## src/rtl/color_issue_arbiter_pkg.sv

```systemverilog
// Shared definitions for the color issue arbiter: FSM state encoding and the
// constant log2 helper used to size tag fields.
package color_issue_arbiter_pkg;

    typedef enum logic {
        ARB_SCAN  = 1'b0,
        ARB_PROBE = 1'b1
    } arb_state_t;

    // Ceiling log2 for elaboration-time sizing; only ever called with constants.
    function automatic int log2(input int value);
        int result;
        result = 0;
        for (int i = 0; i < 31; i++) begin
            if ((1 << i) < value) begin
                result = i + 1;
            end
        end
        return result;
    endfunction

endpackage

```

## src/rtl/color_issue_arbiter_round_robin_picker.sv

```systemverilog
// Combinational round-robin picker: rotate the request vector so rr_ptr sits at
// bit 0, priority-encode the lowest set bit, then rotate the index back.
module color_issue_arbiter_round_robin_picker #(
    parameter int COLORS      = 4,
    parameter int LOG2_COLORS = 2
) (
    input  logic [COLORS-1:0]      i_req,
    input  logic [LOG2_COLORS-1:0] i_rr_ptr,
    output logic                   o_found,
    output logic [LOG2_COLORS-1:0] o_index
);

    logic [COLORS-1:0]      w_rot;
    logic [LOG2_COLORS-1:0] w_offset;

    // NOTE: every signal assigned in always_comb gets a default first so no
    // path leaves it unassigned and a latch is never inferred.
    always_comb begin
        w_rot = '0;
        for (int i = 0; i < COLORS; i++) begin
            // Index arithmetic is LOG2_COLORS wide, so the rotation wraps for free.
            w_rot[i] = i_req[LOG2_COLORS'(i) + i_rr_ptr];
        end
    end

    always_comb begin
        w_offset = '0;
        for (int i = COLORS - 1; i >= 0; i--) begin
            if (w_rot[i]) begin
                w_offset = LOG2_COLORS'(i);
            end
        end
    end

    assign o_found = |w_rot;
    assign o_index = i_rr_ptr + w_offset;

endmodule

```

## src/rtl/color_issue_arbiter.sv

```systemverilog
// Round-robin issue arbiter feeding an in-flight tracker: probes one color at a
// time and issues it into a single registered output slot when the tracker has room.
module color_issue_arbiter
    import color_issue_arbiter_pkg::*;
#(
    parameter  int COLORS      = 4,
    parameter  int DATA_WIDTH  = 64,
    localparam int LOG2_COLORS = log2(COLORS)
) (
    input  logic                         clk,
    input  logic                         rst_n,
    input  logic [COLORS-1:0]            req_valid,
    input  logic [COLORS*DATA_WIDTH-1:0] req_data,
    output logic [COLORS-1:0]            req_ready,
    output logic                         push,
    output logic [LOG2_COLORS-1:0]       push_tag,
    input  logic                         tracker_ready,
    output logic                         out_valid,
    output logic [LOG2_COLORS-1:0]       out_tag,
    output logic [DATA_WIDTH-1:0]        out_data,
    input  logic                         out_ready
);

    arb_state_t             r_state;
    logic [LOG2_COLORS-1:0] r_rr_ptr;

    logic                   w_found;
    logic [LOG2_COLORS-1:0] w_pick;
    logic                   w_sel_valid;
    logic                   w_slot_free;
    logic                   w_issue;
    logic [DATA_WIDTH-1:0]  w_payload [COLORS];

    color_issue_arbiter_round_robin_picker #(
        .COLORS      (COLORS),
        .LOG2_COLORS (LOG2_COLORS)
    ) u_picker (
        .i_req    (req_valid),
        .i_rr_ptr (r_rr_ptr),
        .o_found  (w_found),
        .o_index  (w_pick)
    );

    always_comb begin
        for (int c = 0; c < COLORS; c++) begin
            w_payload[c] = req_data[c*DATA_WIDTH +: DATA_WIDTH];
        end
    end

    // push_tag is a flop, so tracker_ready depends on registers only and the
    // grant below cannot form a combinational loop through the tracker.
    assign w_sel_valid = req_valid[push_tag];
    assign w_slot_free = !out_valid || out_ready;
    assign w_issue     = (r_state == ARB_PROBE) && w_sel_valid && tracker_ready && w_slot_free;
    assign push        = w_issue;

    always_comb begin
        req_ready = '0;
        if (w_issue) begin
            req_ready[push_tag] = 1'b1;
        end
    end

    // NOTE: sequential state uses non-blocking assignments so every flop samples
    // the pre-edge values of the others, independent of statement order.
    always_ff @(posedge clk or negedge rst_n) begin
        if (!rst_n) begin
            r_state  <= ARB_SCAN;
            r_rr_ptr <= '0;
            push_tag <= '0;
        end else begin
            case (r_state)
                ARB_SCAN: begin
                    if (w_found) begin
                        push_tag <= w_pick;
                        r_state  <= ARB_PROBE;
                    end
                end
                ARB_PROBE: begin
                    if (!w_sel_valid) begin
                        r_state <= ARB_SCAN;
                    end else if (!tracker_ready) begin
                        // Blocked color is skipped so it cannot hold up the others.
                        r_rr_ptr <= push_tag + 1'b1;
                        r_state  <= ARB_SCAN;
                    end else if (w_slot_free) begin
                        r_rr_ptr <= push_tag + 1'b1;
                        r_state  <= ARB_SCAN;
                    end
                end
                default: r_state <= ARB_SCAN;
            endcase
        end
    end

    // NOTE: the payload register is reset too, so out_data reads zero after
    // reset rather than whatever was left from before.
    always_ff @(posedge clk or negedge rst_n) begin
        if (!rst_n) begin
            out_valid <= 1'b0;
            out_tag   <= '0;
            out_data  <= '0;
        end else if (w_issue) begin
            out_valid <= 1'b1;
            out_tag   <= push_tag;
            out_data  <= w_payload[push_tag];
        end else if (out_valid && out_ready) begin
            out_valid <= 1'b0;
        end
    end

endmodule

```

## config.mk

```make
export PLATFORM = asap7
export DESIGN_NAME = color_issue_arbiter
export DESIGN_NICKNAME = d
export VERILOG_FILES = /design/src/rtl/color_issue_arbiter_pkg.sv /design/src/rtl/color_issue_arbiter_round_robin_picker.sv /design/src/rtl/color_issue_arbiter.sv
export SDC_FILE = /design/constraint.sdc
export NUM_CORES = 1
export LEC_CHECK = 0
export BUFFER_PORTS_ARGS = -buffer_cell BUFx2_ASAP7_75t_R
export CAP_MARGIN = 20
export CORE_MARGIN = 1
export CORE_UTILIZATION = 44
export CORNER = TC
export DETAILED_ROUTE_END_ITERATION = 7
export PLACE_DENSITY = 0.8
export SLEW_MARGIN = 20
export SYNTH_ARGS = -nofsm -noshare
export SYNTH_HDL_FRONTEND = slang
export SYNTH_HIERARCHICAL = 1
export SYNTH_MINIMUM_KEEP_SIZE = 0
export SYNTH_SLANG_ARGS = --single-unit
```

## constraint.sdc

```tcl
# times in ps, capacitances in fF
create_clock -name clk -period 273 [get_ports clk]
set_input_delay 13.65 -clock clk [delete_from_list [all_inputs] [get_ports clk]]
set_output_delay 13.65 -clock clk [all_outputs]
set_load 1 [all_outputs]
```

==> results.md, run 1 <==
## Die
* 45.3% — Starting Density
* 338 — I/O Pins
* 193 um2 — area of the placeable core
* 16.1 um — Die Width
* 16.1 um — Die Y-Extent
* 51 — floorplan row count
* 259 um2 — overall die area

## Detailed routing
* 6.64 — vias per inst
* 0 — antenna violation net count after detailed routing
* 328 — DR iter-0 viols
* 2.01 um — average wire per standard cell
* 8,469 — vias after detailed routing
* 2560 um — total wirelength of the detailed-routed design
* 0 — # DRC
* 3 — detailed-router iteration count before antenna repair

## Clock network
* 2 — maximum clock insertion buffer count
* 9 — number of buffers added by the clock tree synthesis step
* 23 ps — clock input transition at the sequential cells of the worst setup and hold paths
* BUFx4_ASAP7_75t_R — Root Buffer
* 3 — depth of the CTS H-tree
* 63 ps — worst skew pair latency
* built — clock tree from TritonCTS
* 72 — number of clock sinks

## STA
* 0 — Final Hold Fails
* 109% — final critical-path share of the clock period
* 0 — Max Slew Vio Count
* 188 ps — Worst Max-Slew Pin Slew
* 41.3% — worst slew margin relative to its limit
* 3.37 GHz — FMAX
* true — unrepaired setup endpoints after global routing
* 297 ps — minimum clock period
* 4.49 ps — post-route clock skew
* -23.9 ps — fin worst setup slack
* 69 — final-report setup violation count

## Place
* 116 um2 — dpl cell area
* 337 — IO buf count
* 0.580 — placer congestion estimate
* 1960 um — sum of net half-perimeters after detailed placement
* -2.63 ps — worst slack, placed

## Final layout
* BUFx2_ASAP7_75t_R — most common cell after layout, fill and taps aside
* 0 — total inserted antenna cells
* 120 um2 — total non-filler cell area in the finished layout
* 37.6% — Area Growth Syn to Fin
* 51.7% — ratio of cells with drive above 1 in the final layout
* BUFx2_ASAP7_75t_R, INVx1_ASAP7_75t_R, OA211x2_ASAP7_75t_R — highest-count cells in the layout ignoring fill and taps
* 1,082 — filler cell count
* 1,435 — fin nets

## Global route
* 7,815 — via count of the first global-routing pass
* 0 — overall overflow remaining after global route
* 3850 um — wire length of the first global-routing pass
* 73 — maximum number of pins on one net before global-route repair
* 11.5% — Global Route Usage Sum

## Logic synthesis
* 87.5 um2 — Cell Area, Synth
* 72 — number of storage elements in the synthesis netlist
* 33 — number of warnings reported in the yosys synthesis log
* 0.114 um2 — synthesized area per cell
* 31.2% — fraction of the yosys area taken by sequential cells
* 771 — number of instances in the synthesized netlist
* 26 — distinct cell type count after synthesis

## Pwr
* 20,900 nW/um2 — pwr dens
* 6.51 mV — maximum ir drop on the vdd rail
* 94.8 nW — Leakage Power

## Setup path
* 34 — critical path peak fanout
* flip-flop — kind of start point of the critical path
* 316 ps — worst endpoint required time
* flip-flop — endpoint kind of the worst setup timing path
* reg2reg — critical setup path kind
* 339 ps — WP data arrival

## Job
* 0 — number of max-cap violations

## Status
* setup timing — violated checks
* finished with violations — result of the run

## Worst hold path
* in2reg — class of the tightest hold or removal check

-- synthesized netlist by cell type --
cell                     instances  area share (%)
BUFx4f_ASAP7_75t_R               2            0.27
DFFASRHQNx1_ASAP7_75t_R         72              31
INVx1_ASAP7_75t_R              202              10
NAND2x2_ASAP7_75t_R              1            0.17
INVx3_ASAP7_75t_R                1           0.083
OA211x2_ASAP7_75t_R            192              26
BUFx3_ASAP7_75t_R                6            0.60
AO32x1_ASAP7_75t_R               1            0.13
BUFx6f_ASAP7_75t_R               3            0.50
BUFx12f_ASAP7_75t_R              3            0.90
OA21x2_ASAP7_75t_R               8            0.93
NOR2x1_ASAP7_75t_R               3            0.30
AND2x2_ASAP7_75t_R               2            0.20
AOI22x1_ASAP7_75t_R              2            0.33
XOR2x2_ASAP7_75t_R               1            0.18
OA222x2_ASAP7_75t_R              1            0.20
BUFx2_ASAP7_75t_R               51             4.2
TIEHIx1_ASAP7_75t_R              1           0.050
OR4x1_ASAP7_75t_R                1            0.12
OR3x1_ASAP7_75t_R                1            0.10
NAND2x1_ASAP7_75t_R            131              13
AO21x1_ASAP7_75t_R              10             1.0
AO22x1_ASAP7_75t_R               1            0.15
AND3x1_ASAP7_75t_R               8            0.80
INVx2_ASAP7_75t_R                2            0.13
AOI21x1_ASAP7_75t_R             65             8.7
-- report_power, final --
group	switching (mW)	total, mW	internal (mW)	leakage [nW]
Clock	0.105	0.208	0.103	1.93
Combinational	0.782	1.66	0.879	79.1
Sequential	0.112	0.650	0.539	13.8
Total	0.999	2.52	1.52	94.8
-- critical path: stages, from the launching register on --
cell and delay, ps:
DFFASRHQNx1_ASAP7_75t_R 71, INVx1_ASAP7_75t_R 22, AO21x1_ASAP7_75t_R 21, AO22x2_ASAP7_75t_R 27
NAND2x2_ASAP7_75t_R 13, BUFx3_ASAP7_75t_R 20, BUFx3_ASAP7_75t_R 21, BUFx10_ASAP7_75t_R 29
AOI21x1_ASAP7_75t_R 24
-- flip-flops by register name, summed over array words and instances (netlist names) --
| signal | cells |
|---|---|
| out_data | 64 |
| out_tag | 2 |
| out_valid | 1 |
| push_tag | 2 |
| r_rr_ptr | 2 |
| r_state | 1 |
-- timing repair --
| action | 4_1_cts | 5_1_grt |
|---|---|---|
| pin swaps | 3 | 7 |
| gates cloned | 0 | 5 |
| hold endpoints to repair | 76 | 3 |
| hold buffers | 6 | 2 |
| gates resized for setup | 6 | 19 |
| setup buffers | 3 | 2 |
| setup endpoints to repair | 5 | 70 |
-- final cells by class --
type / count / area (um2) / area share [%]
Clock buffer: 13 / 1.55 / 1.28
Multi-Input combinational cell: 428 / 45.5 / 37.8
Sequential cell: 72 / 27.3 / 22.7
Tap cell: 102 / 2.97 / 2.47
Tie cell: 72 / 3.15 / 2.61
Timing Repair Buffer: 383 / 31.0 / 25.7
Inverter: 205 / 9.04 / 7.50
-- metal layers --
layer	GRT usage, %	wire, um
M6	0	0
M4	3.78	313
M7	0	0
M3	20.3	1100
M5	9.21	331
M2	24.1	822
-- cell families after synthesis --
family / Yosys count / share of synthesized area (%)
XOR/XNOR: 1 / 0.183
other: 1 / 0.0500
AND/OR/NAND/NOR: 147 / 14.8
flip-flops: 72 / 31.2
AO/OA/AOI/OAI: 280 / 37.0
buffers and inverters: 270 / 16.8
-- worst paths after layout --
path	startpoint	endpoint	slack (ps)	cells after the start
min	out_ready	r_state	3	4
max	push_tag[0]	out_data[2]	-24	8
max in group asynchronous	rst_n	out_data[56]	195	5
min reg2reg	out_data[9]	out_data[9]	57	1
min in group asynchronous	rst_n	out_data[18]	7	5
max reg2reg	push_tag[0]	out_data[2]	-24	8
-- through the flow --
step / hold slack [ps] / std cells / power [mW] / utilization (%) / setup TNS (ps)
floorplan: -7.51 / 842 / 1.87 / - / -98.9
global placement: 42.4 / 1244 / 2.20 / 60.0 / 0
detailed placement: 43.4 / 1244 / 2.21 / 60.0 / -4.87
CTS: 0.567 / 1266 / 2.43 / 61.3 / -316
global route: 0.777 / 1275 / 2.62 / 62.3 / -1733
finish: 3.46 / 1275 / 2.52 / 62.3 / -1178
Note: power is estimated with default switching activity, not from simulation.
==> inputs of run 2 (changes only) <==
--- a/config.mk
+++ b/config.mk
@@ -11,6 +11,7 @@
 export CORE_UTILIZATION = 44
 export CORNER = TC
 export DETAILED_ROUTE_END_ITERATION = 7
+export MAX_ROUTING_LAYER = M5
 export PLACE_DENSITY = 0.8
 export SLEW_MARGIN = 20
 export SYNTH_ARGS = -nofsm -noshare
==> results.md, run 2 (synthesized netlist as in run 1, its figures left out) <==
## Setup path
* -14 ps — register-to-register setup slack, +9 ps
* 259 ps — worst endpoint required time, -56 ps
* reg2out — critical setup path kind
* AND2x2, AO21x1, AO22x2, NAND2x2, INVx3, AND3x1, BUFx3 — cells along the critical path
* 2 — count of buffer and inverter cells on the critical path, -2
* flip-flops — cell type group with the largest total delay on the critical path
* flip-flop — kind of start point of the critical path
* 5 — critical path peak fanout, -85%
* primary output — endpoint kind of the worst setup timing path
* out_data[56] — RR Endpoint
* req_ready[0] — Setup crit end
* 70 ps — slowest cell delay on critical path, about the same
* 7 — worst reg-to-reg path cell count, -1
* DFFASRHQNx1_ASAP7_75t_R — slowest cell on the critical path
* push_tag[0] — launch instance of the worst register-to-register path
* push_tag[0] — beginning of the critical path
* 278 ps — WP data arrival, -62 ps
* 7 — number of cells on the critical path, -1

## STA
* 3.43 GHz — FMAX, +1.9%
* 3.64 ps — post-route clock skew, -0.853 ps
* 0 — Max Slew Vio Count, unchanged
* true — unrepaired setup endpoints after global routing
* 4.43 ps — worst-case hold slack, +0.969 ps
* 291 ps — minimum clock period, -5.39 ps
* -18.5 ps — fin worst setup slack, +5.39 ps
* 151 ps — Worst Max-Slew Pin Slew, -36.7 ps
* 52.8% — worst slew margin relative to its limit, +11 points
* 68 — final-report setup violation count, -1.4%
* 107% — final critical-path share of the clock period, -2.0 points
* 0 — Final Hold Fails, unchanged

## Clock network
* 3 — depth of the CTS H-tree, unchanged
* 2 — maximum clock insertion buffer count, unchanged
* BUFx4_ASAP7_75t_R — Root Buffer
* 72 — number of clock sinks, unchanged
* 62 ps — worst skew pair latency, about the same
* 9 — number of buffers added by the clock tree synthesis step, unchanged
* 22 ps — clock input transition at the sequential cells of the worst setup and hold paths, about the same
* built — clock tree from TritonCTS

## Place
* 1,244 — placed cell count, unchanged
* 337 — IO buf count, unchanged
* 0.607 — placer congestion estimate, +4.7%
* 116 um2 — dpl cell area, about the same
* 1960 um — sum of net half-perimeters after detailed placement, -0.27%

## Worst hold path
* in2reg — class of the tightest hold or removal check

## Global route
* M2 — Top Usage Layer GRT
* 3880 um — wire length of the first global-routing pass, +0.60%
* 7,978 — via count of the first global-routing pass, +2.1%
* 20.8% — GR Util M3, +0.45 points
* 73 — maximum number of pins on one net before global-route repair, unchanged
* 15.0% — Global Route Usage Sum, +3.5 points
* 0 — overall overflow remaining after global route, unchanged
* 3.63% — M4 global-route usage, -0.15 points
* 24.6% — M2 Usage GRT, +0.56 points

## Final layout
* 45.5 um2 — multi-input combinational cell area, unchanged
* 64 — max reg flops, unchanged
* BUFx2_ASAP7_75t_R — most common cell after layout, fill and taps aside
* out_data — most flop-heavy register
* 51.4% — ratio of cells with drive above 1 in the final layout, -0.29 points
* 1,268 — filler-free cell count of the finished design, -0.55%
* 0 — total inserted antenna cells, unchanged
* 1,142 — filler cell count, +5.5%
* 27.3 um2 — total area of sequential cells, unchanged
* 61.3% — final cell utilization of the core, -1.0 points
* 119 um2 — total non-filler cell area in the finished layout, -1.6%
* BUFx2_ASAP7_75t_R, INVx1_ASAP7_75t_R, OA211x2_ASAP7_75t_R — highest-count cells in the layout ignoring fill and taps
* 35.4% — Area Growth Syn to Fin
* 1,427 — fin nets, -0.56%

## Detailed routing
* 4 — detailed-router iteration count before antenna repair, +1
* 1.98 um — average wire per standard cell, -1.3%
* 2520 um — total wirelength of the detailed-routed design, -1.9%
* 0 — antenna violation net count after detailed routing, unchanged
* 0 — # DRC, unchanged
* 6.63 — vias per inst, -0.16%
* 8,409 — vias after detailed routing, -0.71%
* 220 — DR iter-0 viols, -33%

## Pwr
* 6.04 mV — maximum ir drop on the vdd rail, -7.3%
* 2.42 mW — total power after layout, -4.1%
* 90.8 nW — Leakage Power, -4.2%
* 20,400 nW/um2 — pwr dens, -2.5%

## Die
* 338 — I/O Pins, unchanged
* 45.3% — Starting Density, unchanged
* 193 um2 — area of the placeable core, unchanged
* 51 — floorplan row count, unchanged
* 259 um2 — overall die area, unchanged
* 16.1 um — Die Width, unchanged
* 16.1 um — Die Y-Extent, unchanged

## Status
* finished with violations — result of the run
* setup timing — violated checks

## Job
* 0 — number of max-cap violations, unchanged

[run 2: changes by cell type in the layout (fill, tap and decap cells not counted), sizes merged]
cell,before,now
BUF,396,389
[run 2: metal layers]
metal	up-vias	routed length, um
M4	257	318
M2	4187	795
M6	0	0
M3	719	1090
M5	0	310
M1	3246	-
M7	-	0
[run 2: cell type report]
class,count,share of cell area (%)
multi-input cells,428,38.4
flip-flops and latches,72,23.0
clock buffers,14,1.34
inverters,205,7.64
well taps,102,2.51
tie cells,72,2.66
repair buffers,375,24.5
[run 2: where the power goes]
| group | total, mW | internal [mW] | switching [mW] |
|---|---|---|---|
| clock | 0.208 | 0.103 | 0.105 |
| sequential | 0.650 | 0.539 | 0.111 |
| combinational | 1.56 | 0.801 | 0.757 |
[run 2: worst reg2reg max path: stages, from the launching register on]
cell and delay (ps):
DFFASRHQNx1_ASAP7_75t_R 70, AND2x2_ASAP7_75t_R 29, AO21x1_ASAP7_75t_R 21, AO22x2_ASAP7_75t_R 31
BUFx3_ASAP7_75t_R 28, BUFx12f_ASAP7_75t_R 23, OA211x2_ASAP7_75t_R 53, AOI21x1_ASAP7_75t_R 14
[run 2: worst min-delay path by stage]
stage / startpoint / end / slack, ps / cells past startpoint
finish: out_ready / r_state / 4 / 4
global route: out_ready / r_state / 1 / 4
CTS: out_ready / r_state / 2 / 4
detailed placement: tracker_ready / out_valid / 45 / 2
global placement: rst_n / out_data[18] / 42 / 2
floorplan: rst_n / out_data[0] / -8 / 0
[run 2: per-stage QoR]
| stage | setup slack [ps] | setup TNS (ps) |
|---|---|---|
| finish | -18.5 | -640 |
| floorplan | -1.89 | -98.9 |
| global route | -32.9 | -1263 |
| global placement | 0.885 | 0 |
| CTS | -23.3 | -481 |
| detailed placement | -3.73 | -24.6 |
[run 2: timing repair]
| item | 4_1_cts | 5_1_grt |
|---|---|---|
| hold buffers | 6 | 1 |
| endpoints found under the setup margin | 5 | 71 |
| setup buffers | 2 | 1 |
| endpoints found under the hold margin | 76 | 4 |
| resized for setup | 5 | 2 |
| pin swaps | 6 | 3 |
==> inputs of run 3 (changes only) <==
==> constraint.sdc (replaced) <==
# times in ps, capacitances in fF
create_clock -name clk -period 250 [get_ports clk]
set_input_delay 12.5 -clock clk [delete_from_list [all_inputs] [get_ports clk]]
set_output_delay 12.5 -clock clk [all_outputs]
set_load 1 [all_outputs]
==> results.md, run 3 (synthesized netlist as in run 1, its figures left out) <==
## Status
* finished with violations — result of the run
* setup timing — violated checks

## Final layout
* BUFx2_ASAP7_75t_R — most common cell after layout, fill and taps aside
* 64 — max reg flops, unchanged
* 63.2% — final cell utilization of the core, +1.9 points
* 122 um2 — total non-filler cell area in the finished layout, +3.1%
* 52.0% — ratio of cells with drive above 1 in the final layout, +0.58 points
* 39.7% — Area Growth Syn to Fin
* 0 — total inserted antenna cells, unchanged
* 1,280 — filler-free cell count of the finished design, +0.95%
* BUFx2_ASAP7_75t_R, INVx1_ASAP7_75t_R, OA211x2_ASAP7_75t_R — highest-count cells in the layout ignoring fill and taps
* 1,438 — fin nets, +0.77%
* out_data — most flop-heavy register

## Pwr
* 6.69 mV — maximum ir drop on the vdd rail, +11%
* 97.6 nW — Leakage Power, +7.4%
* 2.86 mW — total power after layout, +18%
* 23,400 nW/um2 — pwr dens, +15%

## STA
* 0 — Max Slew Vio Count, unchanged
* true — unrepaired setup endpoints after global routing
* -53.2 ps — fin worst setup slack, -34.7 ps
* 6.17 ps — worst-case hold slack, +1.74 ps
* 3.52 ps — post-route clock skew, -0.117 ps
* 121% — final critical-path share of the clock period
* 125 ps — Worst Max-Slew Pin Slew, -26.1 ps
* -3549 ps — total negative slack, -2909 ps
* 3.30 GHz — FMAX
* 303 ps — minimum clock period
* 75 — final-report setup violation count, +10%
* 0 — Final Hold Fails, unchanged
* 61.0% — worst slew margin relative to its limit, +8.2 points

## Setup path
* 238 ps — worst endpoint required time, -22 ps
* 8 — worst reg-to-reg path cell count, +1
* push_tag[0] — beginning of the critical path
* 5 — critical path peak fanout, unchanged
* AND2x4, AO21x1, AO22x2, NAND2x2, INVx2, AND3x1, BUFx3 — cells along the critical path
* 79 ps — slowest cell delay on critical path, +9 ps
* 291 ps — WP data arrival, +13 ps
* DFFASRHQNx1_ASAP7_75t_R — slowest cell on the critical path
* primary output — endpoint kind of the worst setup timing path
* reg2out — critical setup path kind
* flip-flop — kind of start point of the critical path
* out_data[45] — RR Endpoint
* req_ready[2] — Setup crit end
* -53 ps — register-to-register setup slack, -39 ps
* push_tag[0] — launch instance of the worst register-to-register path

## Detailed routing
* 2570 um — total wirelength of the detailed-routed design, +2.3%
* 300 um — M4 wire length, -5.7%
* 8,509 — vias after detailed routing, +1.2%
* 4 — detailed-router iteration count before antenna repair, unchanged
* 234 — DR iter-0 viols, +6.4%
* 6.65 — vias per inst, +0.24%
* 848 um — M2 wire length, +6.7%
* 1140 um — WL M3, +4.6%
* 2.01 um — average wire per standard cell, +1.3%
* 0 — antenna violation net count after detailed routing, unchanged
* 0 — # DRC, unchanged

## Place
* 1,244 — placed cell count, unchanged
* 0.623 — placer congestion estimate, +2.6%
* -32.8 ps — worst slack, placed, -29.1 ps
* 337 — IO buf count, unchanged
* 117 um2 — dpl cell area, +0.55%
* 1960 um — sum of net half-perimeters after detailed placement, about the same

## Die
* 259 um2 — overall die area, unchanged
* 45.3% — Starting Density, unchanged
* 193 um2 — area of the placeable core, unchanged
* 16.1 um — Die Width, unchanged
* 51 — floorplan row count, unchanged
* 16.1 um — Die Y-Extent, unchanged
* 338 — I/O Pins, unchanged

## Clock network
* 9 — number of buffers added by the clock tree synthesis step, unchanged
* built — clock tree from TritonCTS
* 62 ps — worst skew pair latency, about the same
* 22 ps — clock input transition at the sequential cells of the worst setup and hold paths, about the same
* 72 — number of clock sinks, unchanged
* BUFx4_ASAP7_75t_R — Root Buffer
* 3 — depth of the CTS H-tree, unchanged
* 2 — maximum clock insertion buffer count, unchanged

## Global route
* 70 — maximum number of pins on one net before global-route repair, -4.1%
* 15.2% — Global Route Usage Sum, +0.21 points
* 3930 um — wire length of the first global-routing pass, +1.5%
* 0 — overall overflow remaining after global route, unchanged
* 7,898 — via count of the first global-routing pass, -1.0%

## Worst hold path
* in2reg — class of the tightest hold or removal check

## Job
* 0 — number of max-cap violations, unchanged

[run 3: cell types whose count changed in the layout (fill, tap and decap cells not counted), sizes merged]
cell / change
BUF: +12
[run 3: area by class of cell]
type | count | area, um2
sequential | 72 | 27.3
fill | 1103 | 71.1
multi-input combinational | 428 | 45.7
timing repair buffer | 386 | 32.0
tie | 72 | 3.15
tap | 102 | 2.97
inverter | 205 | 9.04
clock buffer | 15 | 2.08
[run 3: power by group]
group	switching [mW]	total, mW	internal (mW)
registers	0.122	0.710	0.588
clock network	0.120	0.277	0.158
logic	0.872	1.87	1.00
total	1.11	2.86	1.75
[run 3: routing by layer]
| metal | vias to the layer above | part of all wire (%) | GRT usage [%] |
|---|---|---|---|
| M6 | 0 | 0 | - |
| M5 | 0 | 11 | 7.33 |
| M7 | - | 0 | - |
| M2 | 4305 | 33 | 25.5 |
| M4 | 251 | 12 | 3.61 |
| M3 | 684 | 44 | 21.5 |
| M1 | 3269 | - | - |
[run 3: worst max-delay path, delay by kind of cell (launching register included)]
kind                   cells  cell delay (ps)
DFF                        1               79
and+or+nand+nor            3               64
AOI/OAI and AO/OA          2               52
buffers and inverters      2               32
[run 3: timing repair]
item                                   CTS  global route
endpoints found under the hold margin   28             0
setup buffers                            6             1
resized for setup                       21            14
setup endpoints to repair               73            77
cloned                                   4             3
hold buffers                             8             0
pin swaps                                2             1
[run 3: worst min-delay path by stage]
stage / startpoint / endpoint / slack [ps] / cells after the start
2_1_floorplan: rst_n / out_data[0] / -9 / 0
3_3_place_gp: rst_n / out_data[24] / 38 / 1
3_5_place_dp: rst_n / out_data[24] / 39 / 1
4_1_cts: req_valid[1] / push_tag[0] / 2 / 4
5_1_grt: req_data[59] / out_data[59] / 2 / 5
6_report: req_valid[1] / push_tag[0] / 6 / 4
